`config.mk`:
```
export PLATFORM = asap7
export DESIGN_NAME = char_seq_tx
export DESIGN_NICKNAME = d
export VERILOG_FILES = /design/src/rtl/char_seq_tx.sv
export SDC_FILE = /design/constraint.sdc
export NUM_CORES = 1
export LEC_CHECK = 0
export BUFFER_PORTS_ARGS = -buffer_cell BUFx2_ASAP7_75t_R
export CELL_PAD_IN_SITES_DETAIL_PLACEMENT = 0
export CELL_PAD_IN_SITES_GLOBAL_PLACEMENT = 1
export CORE_MARGIN = 1.2
export CORE_UTILIZATION = 40
export CORNER = TC
export CTS_BUF_LIST = BUFx4_ASAP7_75t_R BUFx8_ASAP7_75t_R BUFx16f_ASAP7_75t_R
export CTS_CLUSTER_DIAMETER = 5
export CTS_CLUSTER_SIZE = 8
export DETAILED_ROUTE_END_ITERATION = 6
export PLACE_DENSITY = 0.68
export SLEW_MARGIN = 20
export SYNTH_ARGS = -nofsm -noshare
export SYNTH_HDL_FRONTEND = slang
export SYNTH_SLANG_ARGS = --single-unit
```
`constraint.sdc`:
```
# times in ps, capacitances in fF
create_clock -name clk -period 720 [get_ports clk]
set_input_delay 144 -clock clk [delete_from_list [all_inputs] [get_ports clk]]
set_output_delay 144 -clock clk [all_outputs]
set_load 10 [all_outputs]
```
`src/rtl/char_seq_tx.sv`:
```
// char_seq_tx: replays a stored character sequence len characters long, rpt+1 times,
// over a valid/ready stream. The sequence store is written only while idle.
module char_seq_tx #(
  parameter int unsigned DEPTH = 32,
  parameter int unsigned CW    = 8
) (
  input  logic                       clk,
  input  logic                       rst,
  input  logic                       wr_en,
  input  logic [$clog2(DEPTH)-1:0]   wr_addr,
  input  logic [CW-1:0]              wr_data,
  input  logic [$clog2(DEPTH):0]     len,
  input  logic [3:0]                 rpt,
  input  logic                       start,
  output logic                       o_valid,
  input  logic                       o_ready,
  output logic [CW-1:0]              o_char,
  output logic                       o_last,
  output logic                       busy,
  output logic                       done
);

  localparam int unsigned AW = $clog2(DEPTH);
  localparam int unsigned LW = AW + 1;

  typedef enum logic [1:0] {
    IDLE = 2'd0,
    SEND = 2'd1,
    DONE = 2'd2
  } state_t;

  state_t        state_q, state_d;
  logic [AW-1:0] idx_q, idx_d;
  logic [LW-1:0] len_q, len_d;
  logic [3:0]    rpt_q, rpt_d;

  logic [CW-1:0] mem [DEPTH];

  logic xfer;
  logic at_end;

  assign xfer   = (state_q == SEND) && o_ready;
  assign at_end = (LW'(idx_q) == (len_q - LW'(1)));

  // Sequence store: writable only in IDLE; contents survive reset.
  always_ff @(posedge clk) begin
    if (!rst && wr_en && (state_q == IDLE)) begin
      mem[wr_addr] <= wr_data;
    end
  end

  // State and sequencing registers with synchronous reset.
  always_ff @(posedge clk) begin
    if (rst) begin
      state_q <= IDLE;
      idx_q   <= '0;
      len_q   <= '0;
      rpt_q   <= '0;
    end else begin
      state_q <= state_d;
      idx_q   <= idx_d;
      len_q   <= len_d;
      rpt_q   <= rpt_d;
    end
  end

  // Next-state logic: start capture, index advance, pass wrap and completion.
  always_comb begin
    state_d = state_q;
    idx_d   = idx_q;
    len_d   = len_q;
    rpt_d   = rpt_q;
    case (state_q)
      IDLE: begin
        if (start) begin
          if (len != '0) begin
            len_d   = len;
            rpt_d   = rpt;
            idx_d   = '0;
            state_d = SEND;
          end else begin
            state_d = DONE;
          end
        end
      end
      SEND: begin
        if (xfer) begin
          if (at_end) begin
            if (rpt_q != 4'd0) begin
              idx_d = '0;
              rpt_d = rpt_q - 4'd1;
            end else begin
              state_d = DONE;
            end
          end else begin
            idx_d = idx_q + AW'(1);
          end
        end
      end
      DONE: begin
        state_d = IDLE;
      end
      default: begin
        state_d = IDLE;
      end
    endcase
  end

  // Outputs decoded from registered state; character gated to zero outside SEND.
  assign o_valid = (state_q == SEND);
  assign o_char  = o_valid ? mem[idx_q] : '0;
  assign o_last  = o_valid && at_end && (rpt_q == 4'd0);
  assign busy    = (state_q != IDLE);
  assign done    = (state_q == DONE);

endmodule

```
`asap7_excerpts/config.mk`:
```
# From asap7/config.mk (excerpt)
# The design's config.mk overrides what is set with ?=.
export DONT_USE_CELLS          = *x1p*_ASAP7* *xp*_ASAP7*
export DONT_USE_CELLS          += SDF* ICG*
export IO_PLACER_H             ?= M4
export IO_PLACER_V             ?= M5
export MIN_ROUTING_LAYER       ?= M2
export MIN_CLK_ROUTING_LAYER   ?= M4
export MAX_ROUTING_LAYER       ?= M7
```
`asap7_excerpts/tech.lef`:
```
# From asap7/lef/asap7_tech_1x_201209.lef (excerpt)
LAYER M2
  TYPE ROUTING ;
  DIRECTION HORIZONTAL ;
  WIDTH 0.018 ;
  PITCH 0.045 0.036 ;
END M2
LAYER M3
  TYPE ROUTING ;
  DIRECTION VERTICAL ;
  PITCH 0.036 ;
  WIDTH 0.018 ;
END M3
LAYER M4
  TYPE ROUTING ;
  DIRECTION HORIZONTAL ;
  PITCH 0.048 ;
  WIDTH 0.024 ;
END M4
LAYER M5
  TYPE ROUTING ;
  DIRECTION VERTICAL ;
  PITCH 0.048 ;
  WIDTH 0.024 ;
END M5
LAYER M6
  TYPE ROUTING ;
  DIRECTION HORIZONTAL ;
  PITCH 0.064 ;
  WIDTH 0.032 ;
END M6
LAYER M7
  TYPE ROUTING ;
  DIRECTION VERTICAL ;
  PITCH 0.064 ;
  WIDTH 0.032 ;
  TYPE ROUTING ;
  DIRECTION VERTICAL ;
END M7
# From asap7/lef/asap7sc7p5t_28_R_1x_220121a.lef (excerpt)
SITE asap7sc7p5t
  CLASS CORE ;
  SIZE 0.054 BY 0.270 ;
END asap7sc7p5t
```
`asap7_excerpts/setRC.tcl`:
```
# From asap7/setRC.tcl (excerpt)
# kohm/um and fF/um, for estimates until the routed wires are extracted.
set_layer_rc -layer M2 -resistance 4.62311E-02 -capacitance 1.84542E-01
set_layer_rc -layer M3 -resistance 3.63251E-02 -capacitance 1.53955E-01
set_layer_rc -layer M4 -resistance 2.03083E-02 -capacitance 1.89434E-01
set_layer_rc -layer M5 -resistance 1.93005E-02 -capacitance 1.71593E-01
set_layer_rc -layer M6 -resistance 1.18619E-02 -capacitance 1.76146E-01
set_layer_rc -layer M7 -resistance 1.25311E-02 -capacitance 1.47030E-01
set_wire_rc -signal -resistance 3.23151E-02 -capacitance 1.73323E-01
set_wire_rc -clock -resistance 5.13971E-02 -capacitance 1.44549E-01
```
`asap7_excerpts/cells.lib`:
```
/* Excerpt of the cell library that the flow read, with its values unchanged. It holds, for a
   selection of cell families, the type with the most total area after synthesis. Some cells of the
   worst setup path after synthesis are included. Some of that path's arcs have their delay table,
   with only the index points near the path's slews and loads. Where several tables fit an arc's
   edges, the slowest sets its delay; tables that set no delay on this path are left out. The other
   tables are samples, cut to their first index points. All files have the units and conditions of
   the first. Other cells, attributes and tables are omitted. */
/* asap7/lib/NLDM/asap7sc7p5t_AO_RVT_TT_nldm_211120.lib.gz */
library (asap7sc7p5t_AO_RVT_TT_nldm_211120) {
  delay_model : table_lookup;
  capacitive_load_unit (1,ff);
  leakage_power_unit : "1pW";
  time_unit : "1ps";
  voltage_unit : "1V";
  input_threshold_pct_fall : 50;
  input_threshold_pct_rise : 50;
  nom_temperature : 25;
  nom_voltage : 0.7;
  output_threshold_pct_fall : 50;
  output_threshold_pct_rise : 50;
  slew_lower_threshold_pct_fall : 10;
  slew_lower_threshold_pct_rise : 10;
  slew_upper_threshold_pct_fall : 90;
  slew_upper_threshold_pct_rise : 90;
  operating_conditions (PVT_0P7V_25C) {
    process : 1;
    temperature : 25;
    voltage : 0.7;
  }
  cell (AO21x1_ASAP7_75t_R) {
    area : 0.08748;
    leakage_power () {
      value : 121.333;
    }
    pin (Y) {
      direction : output;
      function : "(A1 * A2) + (B)";
      max_capacitance : 46.08;
    }
    pin (A1) {
      direction : input;
      capacitance : 0.556025;
    }
    pin (A2) {
      direction : input;
      capacitance : 0.57002;
    }
    pin (B) {
      direction : input;
      capacitance : 0.570737;
    }
  }
}
/* asap7/lib/NLDM/asap7sc7p5t_INVBUF_RVT_TT_nldm_220122.lib.gz */
library (asap7sc7p5t_INVBUF_RVT_TT_nldm_211120) {
  lu_table_template (delay_template_7x7_x1) {
    variable_1 : input_net_transition;
    variable_2 : total_output_net_capacitance;
  }
  cell (BUFx3_ASAP7_75t_R) {
    area : 0.08748;
    pin (Y) {
      direction : output;
      function : "A";
      max_capacitance : 92.16;
      timing () {
        related_pin : "A";
        timing_sense : positive_unate;
        timing_type : combinational;
        cell_rise (delay_template_7x7_x1) {
          index_1 ("10, 20, 40");
          index_2 ("1.44, 2.88, 5.76, 11.52");
          values ( \
            "17.108, 19.5031, 23.7218, 31.6066", \
            "20.3993, 22.7706, 26.961, 34.7612", \
            "25.6271, 28.069, 32.3295, 40.228" \
          );
        }
      }
    }
    pin (A) {
      direction : input;
      capacitance : 0.62959;
    }
  }
}
/* asap7/lib/NLDM/asap7sc7p5t_OA_RVT_TT_nldm_211120.lib.gz */
library (asap7sc7p5t_OA_RVT_TT_nldm_211120) {
  lu_table_template (delay_template_7x7_x1) {
    variable_1 : input_net_transition;
    variable_2 : total_output_net_capacitance;
  }
  cell (OA211x2_ASAP7_75t_R) {
    area : 0.11664;
    leakage_power () {
      value : 158.446;
    }
    pin (Y) {
      direction : output;
      function : "(A1 * B * C) + (A2 * B * C)";
      max_capacitance : 92.16;
      timing () {
        related_pin : "B";
        timing_sense : positive_unate;
        timing_type : combinational;
        when : "(A1 * A2 * C)";
        cell_fall (delay_template_7x7_x1) {
          index_1 ("5, 10, 20");
          index_2 ("1.44, 2.88");
          values ( \
            "35.09, 39.0991", \
            "36.8354, 40.8781", \
            "40.1358, 44.159" \
          );
        }
      }
    }
    pin (A1) {
      direction : input;
      capacitance : 0.488092;
    }
    pin (A2) {
      direction : input;
      capacitance : 0.516908;
    }
    pin (B) {
      direction : input;
      capacitance : 0.393812;
    }
    pin (C) {
      direction : input;
      capacitance : 0.404454;
    }
  }
}
/* asap7/lib/NLDM/asap7sc7p5t_SEQ_RVT_TT_nldm_220123.lib */
library (asap7sc7p5t_SEQ_RVT_TT_nldm_220123) {
  lu_table_template (delay_template_7x7) {
    variable_1 : input_net_transition;
    variable_2 : total_output_net_capacitance;
  }
  power_lut_template (passive_power_template_7x1) {
    variable_1 : input_transition_time;
  }
  cell (DFFHQNx1_ASAP7_75t_R) {
    area : 0.2916;
    leakage_power () {
      value : 229.737;
    }
    pin (QN) {
      direction : output;
      function : "IQN";
      max_capacitance : 46.08;
      timing () {
        related_pin : "CLK";
        timing_sense : non_unate;
        timing_type : rising_edge;
        cell_rise (delay_template_7x7) {
          index_1 ("5, 10");
          index_2 ("0.72, 1.44");
          values ( \
            "46.8856, 51.7585", \
            "48.6113, 53.4897" \
          );
        }
      }
    }
    pin (CLK) {
      direction : input;
      capacitance : 0.474736;
      internal_power () {
        when : "(!D * !QN)";
        fall_power (passive_power_template_7x1) {
          index_1 ("5, 10");
          values ( \
            "0.573837, 0.570405" \
          );
        }
      }
    }
    pin (D) {
      direction : input;
      capacitance : 0.558822;
    }
    ff (IQN,IQNN) {
      clocked_on : "CLK";
      next_state : "!D";
    }
  }
}
/* asap7/lib/NLDM/asap7sc7p5t_SIMPLE_RVT_TT_nldm_211120.lib.gz */
library (asap7sc7p5t_SIMPLE_RVT_TT_nldm_211120) {
  lu_table_template (delay_template_7x7_x1) {
    variable_1 : input_net_transition;
    variable_2 : total_output_net_capacitance;
  }
  cell (AND3x1_ASAP7_75t_R) {
    area : 0.08748;
    pin (Y) {
      direction : output;
      function : "(A * B * C)";
      max_capacitance : 46.08;
      timing () {
        related_pin : "B";
        timing_sense : positive_unate;
        timing_type : combinational;
        cell_fall (delay_template_7x7_x1) {
          index_1 ("10, 20");
          index_2 ("0.72, 1.44, 2.88");
          values ( \
            "16.3601, 19.0343, 23.9222", \
            "19.7583, 22.4385, 27.3335" \
          );
        }
      }
    }
    pin (A) {
      direction : input;
      capacitance : 0.589755;
    }
    pin (B) {
      direction : input;
      capacitance : 0.553015;
    }
    pin (C) {
      direction : input;
      capacitance : 0.55229;
    }
  }
  cell (NAND2x1_ASAP7_75t_R) {
    area : 0.08748;
    pin (Y) {
      direction : output;
      function : "(!A) + (!B)";
      max_capacitance : 46.08;
      timing () {
        related_pin : "B";
        timing_sense : negative_unate;
        timing_type : combinational;
        cell_fall (delay_template_7x7_x1) {
          index_1 ("10, 20, 40");
          index_2 ("0.72, 1.44");
          values ( \
            "8.14373, 10.2745", \
            "10.2158, 13.1088", \
            "12.9037, 16.8992" \
          );
        }
      }
    }
    pin (A) {
      direction : input;
      capacitance : 0.990183;
    }
    pin (B) {
      direction : input;
      capacitance : 0.990331;
    }
  }
  cell (NOR2x1_ASAP7_75t_R) {
    area : 0.08748;
    leakage_power () {
      value : 82.0628;
    }
    pin (Y) {
      direction : output;
      function : "(!A * !B)";
      max_capacitance : 46.08;
    }
    pin (A) {
      direction : input;
      capacitance : 1.00136;
    }
    pin (B) {
      direction : input;
      capacitance : 1.01718;
    }
  }
  cell (OR3x1_ASAP7_75t_R) {
    area : 0.08748;
    pin (Y) {
      direction : output;
      function : "(A) + (B) + (C)";
      max_capacitance : 46.08;
      timing () {
        related_pin : "B";
        timing_sense : positive_unate;
        timing_type : combinational;
        cell_fall (delay_template_7x7_x1) {
          index_1 ("5, 10, 20, 40");
          index_2 ("0.72, 1.44, 2.88");
          values ( \
            "27.4302, 31.0292, 36.947", \
            "28.5706, 32.1562, 38.094", \
            "30.9661, 34.5532, 40.4876", \
            "35.4464, 39.0772, 45.0603" \
          );
        }
      }
    }
    pin (A) {
      direction : input;
      capacitance : 0.591509;
    }
    pin (B) {
      direction : input;
      capacitance : 0.553062;
    }
    pin (C) {
      direction : input;
      capacitance : 0.553348;
    }
  }
}
```
# The excerpt's cells in the synthesized netlist

Cells by type:

| cell type        | count | total area (µm²) |
|---|---|---|
| DFFHQNx1         | 278   | 81.065 |
| NOR2x1           | 262   | 22.920 |
| AO21x1           | 241   | 21.083 |
| OA211x2          | 138   | 16.096 |
| NAND2x1          | 142   | 12.422 |
| OR3x1            | 85    | 7.436 |
| AND3x1           | 75    | 6.561 |
| BUFx3            | 30    | 2.624 |
| other types (29) | 354   | 28.358 |
| all cells        | 1605  | 198.565 |

# Slew, load and delay along the worst setup path after synthesis

No wires, ideal clock.

Path kind: register to output
Clock arrival at the launching flip-flop: 0.0 ps

Arc by arc:

| cell type | pins    | edges      | input slew (ps) | fanout | load (fF) | cell delay (ps) |
|---|---|---|---|---|---|---|
| DFFHQNx1  | CLK->QN | rise->rise | 0.0             | 1      | 0.63      | 44.5 |
| BUFx3     | A->Y    | rise->rise | 17.0            | 4      | 2.80      | 21.7 |
| BUFx3     | A->Y    | rise->rise | 12.7            | 10     | 5.53      | 24.3 |
| BUFx3     | A->Y    | rise->rise | 20.4            | 10     | 9.89      | 32.7 |
| NAND2x1   | B->Y    | rise->fall | 32.9            | 1      | 0.39      | 10.3 |
| OA211x2   | B->Y    | fall->fall | 11.6            | 1      | 0.55      | 34.9 |
| OR3x1     | B->Y    | fall->fall | 12.5            | 1      | 0.54      | 28.3 |
| AND3x1    | B->Y    | fall->fall | 10.9            | 1      | 0.55      | 16.1 |
| OR3x1     | B->Y    | fall->fall | 7.5             | 1      | 0.54      | 27.1 |
| AND3x1    | C->Y    | fall->fall | 11.3            | 1      | 10.00     | 48.4 |

Data arrival time: 288.1 ps
Required time: 576.0 ps
Setup slack: 287.9 ps

==> summary by stage <==
Layout
The ratio of cells with drive above 1 in the final layout is 0.211. The count of antenna diodes in the layout is 0. Leaving out fill and tap cells, the most frequent cells in the layout are DFFHQNx1_ASAP7_75t_R, NOR2x1_ASAP7_75t_R, AO21x1_ASAP7_75t_R, INVx1_ASAP7_75t_R, NAND2x1_ASAP7_75t_R. The finished layout holds around 1,800 standard cells, fillers aside.

The fill cell instance count of the final layout is 2,412. The area of all placed cells without fillers is 212 µm². The number of nets in the layout is 1,592.

Leaving out fill and tap cells, the most frequent cell in the layout is DFFHQNx1_ASAP7_75t_R. From synthesis to final layout, the design area changed by 6.70%.

Worst hold path
The launch instance of the worst min-delay path is rpt_q[3]. The worst min-delay path endpoint is rpt_q[3]. The tightest min-delay check is of the flop to flop type. The worst hold path cell count is 2.

Detailed routing
The average vias per placed instance is between 7 and 8. The number of iterations in the first detailed-routing pass is 4. The first routing iteration left 243 violations. The via total after detailed routing is between 10,000 and 15,000. The remaining number of nets flagged by the antenna check after routing is 0. Dividing the detail-routed wire length by the instance count gives 2.45 µm. The wire length reported by the detailed router is 4310 µm. The final routed DRC violation total is 0.

Floorplan
The die height is 24.7 µm. The floorplan step defined a die boundary enclosing 609 µm². The effective utilization at floorplan is 0.409. The die width is between 20 and 25 µm.

The total area inside the core boundary comes to 485 µm². The number of top-level pins is 40. The number of placement rows is 81.

Timing
After layout, the worst setup slack is 50.3 ps. Timing would allow up to 1490 MHz. Setup violations remaining at the end of the flow were counted as 0.

The setup TNS after final layout is 0 ps. The number of failing hold endpoints at the final stage is 0. The worst-margin pin slew is 230 ps. The relative slew slack is 0.282.

Setup repair after global routing left no endpoint under its margin. The clock skew after layout is roughly 8.4 ps. The final-report max-slew violation count is 0. Subtracting the final worst setup slack from the clock period gives 670 ps. Dividing the final minimum period by the clock period gives 0.930.

Yosys
The number of nets in the synthesized netlist is 1,633. The average cell area after synthesis is around 0.12 µm². The most instantiated flip-flop cell in the synthesis netlist is DFFHQNx1_ASAP7_75t_R. Counting flops and latches in the post-synthesis netlist gives about 280.

The number of synthesis warnings is 1. Synthesis produced between 1,500 and 2,000 cells. In this run the cell area of the synthesized design comes to 199 µm². The share of the Yosys chip area taken by registers is 0.408. After synthesis, the netlist uses 37 different library cells. The proportion of synthesized flip-flops having asynchronous set or reset is 0.

Place
The count of input and output buffers is 39. The worst setup timing slack at the placement stage is approximately 190 ps. After detailed placement, the total cell area comes to around 190 µm². Detailed placement ended at an HPWL of between 2000 and 3000 µm.

The number of cells after detailed placement is about 1,700. The routability congestion estimate from global placement is 0.525.

CTS
The clock transition at the registers of the reported paths is ~9.7 ps. The clock sink count is 278. TritonCTS built the clock tree. The tree is rooted in a BUFx8_ASAP7_75t_R. The maximum level of the CTS H-tree is 2. The later pin in the worst-skew pair is clocked with a latency of ~94 ps. After clock tree synthesis, the repair step resized 0 gates. The count of hold buffers inserted by post-cts repair is 0. The setup fix buffers added after clock tree synthesis is 0.

The number of buffers on the longest clock path is 3. The number of clock buffers inserted by TritonCTS is 47.

Power
The maximum resistive drop on vdd is 2120 µV. The power consumption is 1.78 mW. Power spread over the standard cell area amounts to 8400 nW/µm².

The leakage power is between 150 and 200 nW.

Worst setup path
The startpoint of the worst register-to-register path is state_q[1]. The number of cell instances on the worst register-to-register path is 5. Along the worst path, the maximum fanout reaches 74. The worst endpoint required time is 576 ps. The endpoint identified for the worst register-to-register timing path is mem[29][6]. The worst setup path is launched from a flop. The worst setup path category is flop to output port. The worst path arrival time is 526 ps. For flop-to-flop paths, the worst setup slack is 368 ps. The worst setup path is captured at an output port.

Global routing
The via count of the first global-routing pass is 11,500. Entering global routing, the biggest net connects 81 pins. The total global-route track usage is 0.0836. After global routing the overflow that remains totals 0. The first global-routing pass estimated between 6000 and 7000 µm of wire.

Run
The max-cap violation count is 0.

Run status
The run finished with clean final reports.
[power by group]
group | total, mW | leakage [nW] | switching (mW) | internal [mW]
Sequential | 0.698 | 62.1 | 0.0727 | 0.625
Clock | 0.729 | 27.4 | 0.226 | 0.503
Combinational | 0.353 | 95.6 | 0.146 | 0.207
Total | 1.78 | 185 | 0.445 | 1.33
[worst max path at each step]
stage          from         to  slack, ps  cells past startpoint
2_1_floorplan  flop  o_char[1]        288                      9
3_3_place_gp   flop  o_char[0]        193                      7
3_5_place_dp   flop  o_char[2]        190                      7
4_1_cts        flop  o_char[2]         86                      7
5_1_grt        flop  o_char[7]         45                      7
6_report       flop  o_char[7]         50                      7
[worst max-delay path: stages (launching register included)]
cell and delay, ps:
DFFHQNx3_ASAP7_75t_R 108, BUFx10_ASAP7_75t_R 50, OA211x2_ASAP7_75t_R 69, OR3x1_ASAP7_75t_R 32
AND3x1_ASAP7_75t_R 20, OR3x1_ASAP7_75t_R 36, AND3x1_ASAP7_75t_R 21, BUFx2_ASAP7_75t_R 36
[synthesized netlist by cell type (2+ instances only)]
cell type	instances	area [µm²]
NAND2x1_ASAP7_75t_R	142	12.4
AND5x2_ASAP7_75t_R	2	0.583
OA211x2_ASAP7_75t_R	138	16.1
BUFx2_ASAP7_75t_R	79	5.76
AO31x2_ASAP7_75t_R	2	0.467
OA21x2_ASAP7_75t_R	10	1.02
NAND3x1_ASAP7_75t_R	3	0.481
DFFHQNx1_ASAP7_75t_R	278	81.1
OR3x1_ASAP7_75t_R	85	7.44
AO32x1_ASAP7_75t_R	4	0.467
AO21x1_ASAP7_75t_R	241	21.1
AND2x4_ASAP7_75t_R	2	0.292
NOR2x1_ASAP7_75t_R	262	22.9
AND4x2_ASAP7_75t_R	3	0.350
INVx1_ASAP7_75t_R	153	6.69
AND4x1_ASAP7_75t_R	5	0.510
BUFx6f_ASAP7_75t_R	14	2.04
BUFx3_ASAP7_75t_R	30	2.62
OR2x2_ASAP7_75t_R	9	0.787
AO221x1_ASAP7_75t_R	3	0.437
OR5x1_ASAP7_75t_R	2	0.233
OR4x1_ASAP7_75t_R	2	0.204
BUFx12f_ASAP7_75t_R	10	2.62
BUFx4f_ASAP7_75t_R	3	0.350
AND3x1_ASAP7_75t_R	75	6.56
AND2x2_ASAP7_75t_R	18	1.57
AO21x2_ASAP7_75t_R	20	2.04
[final cells by class]
| cell class | instances | area (µm²) | share of cell area |
|---|---|---|---|
| Multi-Input combinational cell | 1037 | 97.4 | 0.460 |
| Clock buffer | 70 | 17.5 | 0.0826 |
| Tap cell | 162 | 4.72 | 0.0223 |
| Inverter | 154 | 6.77 | 0.0319 |
| Timing Repair Buffer | 46 | 3.81 | 0.0180 |
| Clock inverter | 8 | 0.612 | 0.00289 |
| Sequential cell | 278 | 81.1 | 0.383 |
[registers in the layout, indices dropped and copies added (netlist names), named ones only]
name and cells:
len_q 6, state_q 2, rpt_q 4, idx_q 5, mem 256
[stage by stage]
step	utilization	hold slack, ps
2_1_floorplan	-	66.8
3_5_place_dp	0.399	70.5
4_1_cts	0.436	70.7
5_1_grt	0.436	72.0
3_3_place_gp	0.399	70.1
6_report	0.436	70.0
[cells by family after synthesis]
family                    synth area share
buffers and inverters                0.101
xor gates and xnor gates           0.00250
AOI/OAI and AO/OA                    0.213
DFF                                  0.408
and+or+nand+nor                      0.274
[layer usage]
| layer | track usage | vias up | routed length (µm) | share of wire |
|---|---|---|---|---|
| M1 | - | 5246 | - | - |
| M2 | 0.207 | 7324 | 1890 | 0.44 |
| M3 | 0.163 | 529 | 2000 | 0.47 |
| M4 | 0.0211 | 85 | 312 | 0.072 |
| M5 | 0.0163 | 0 | 102 | 0.024 |
| M6 | 0 | 0 | 0 | 0 |
| M7 | 0 | - | 0 | 0 |
Power figures use the tool's default switching activity.
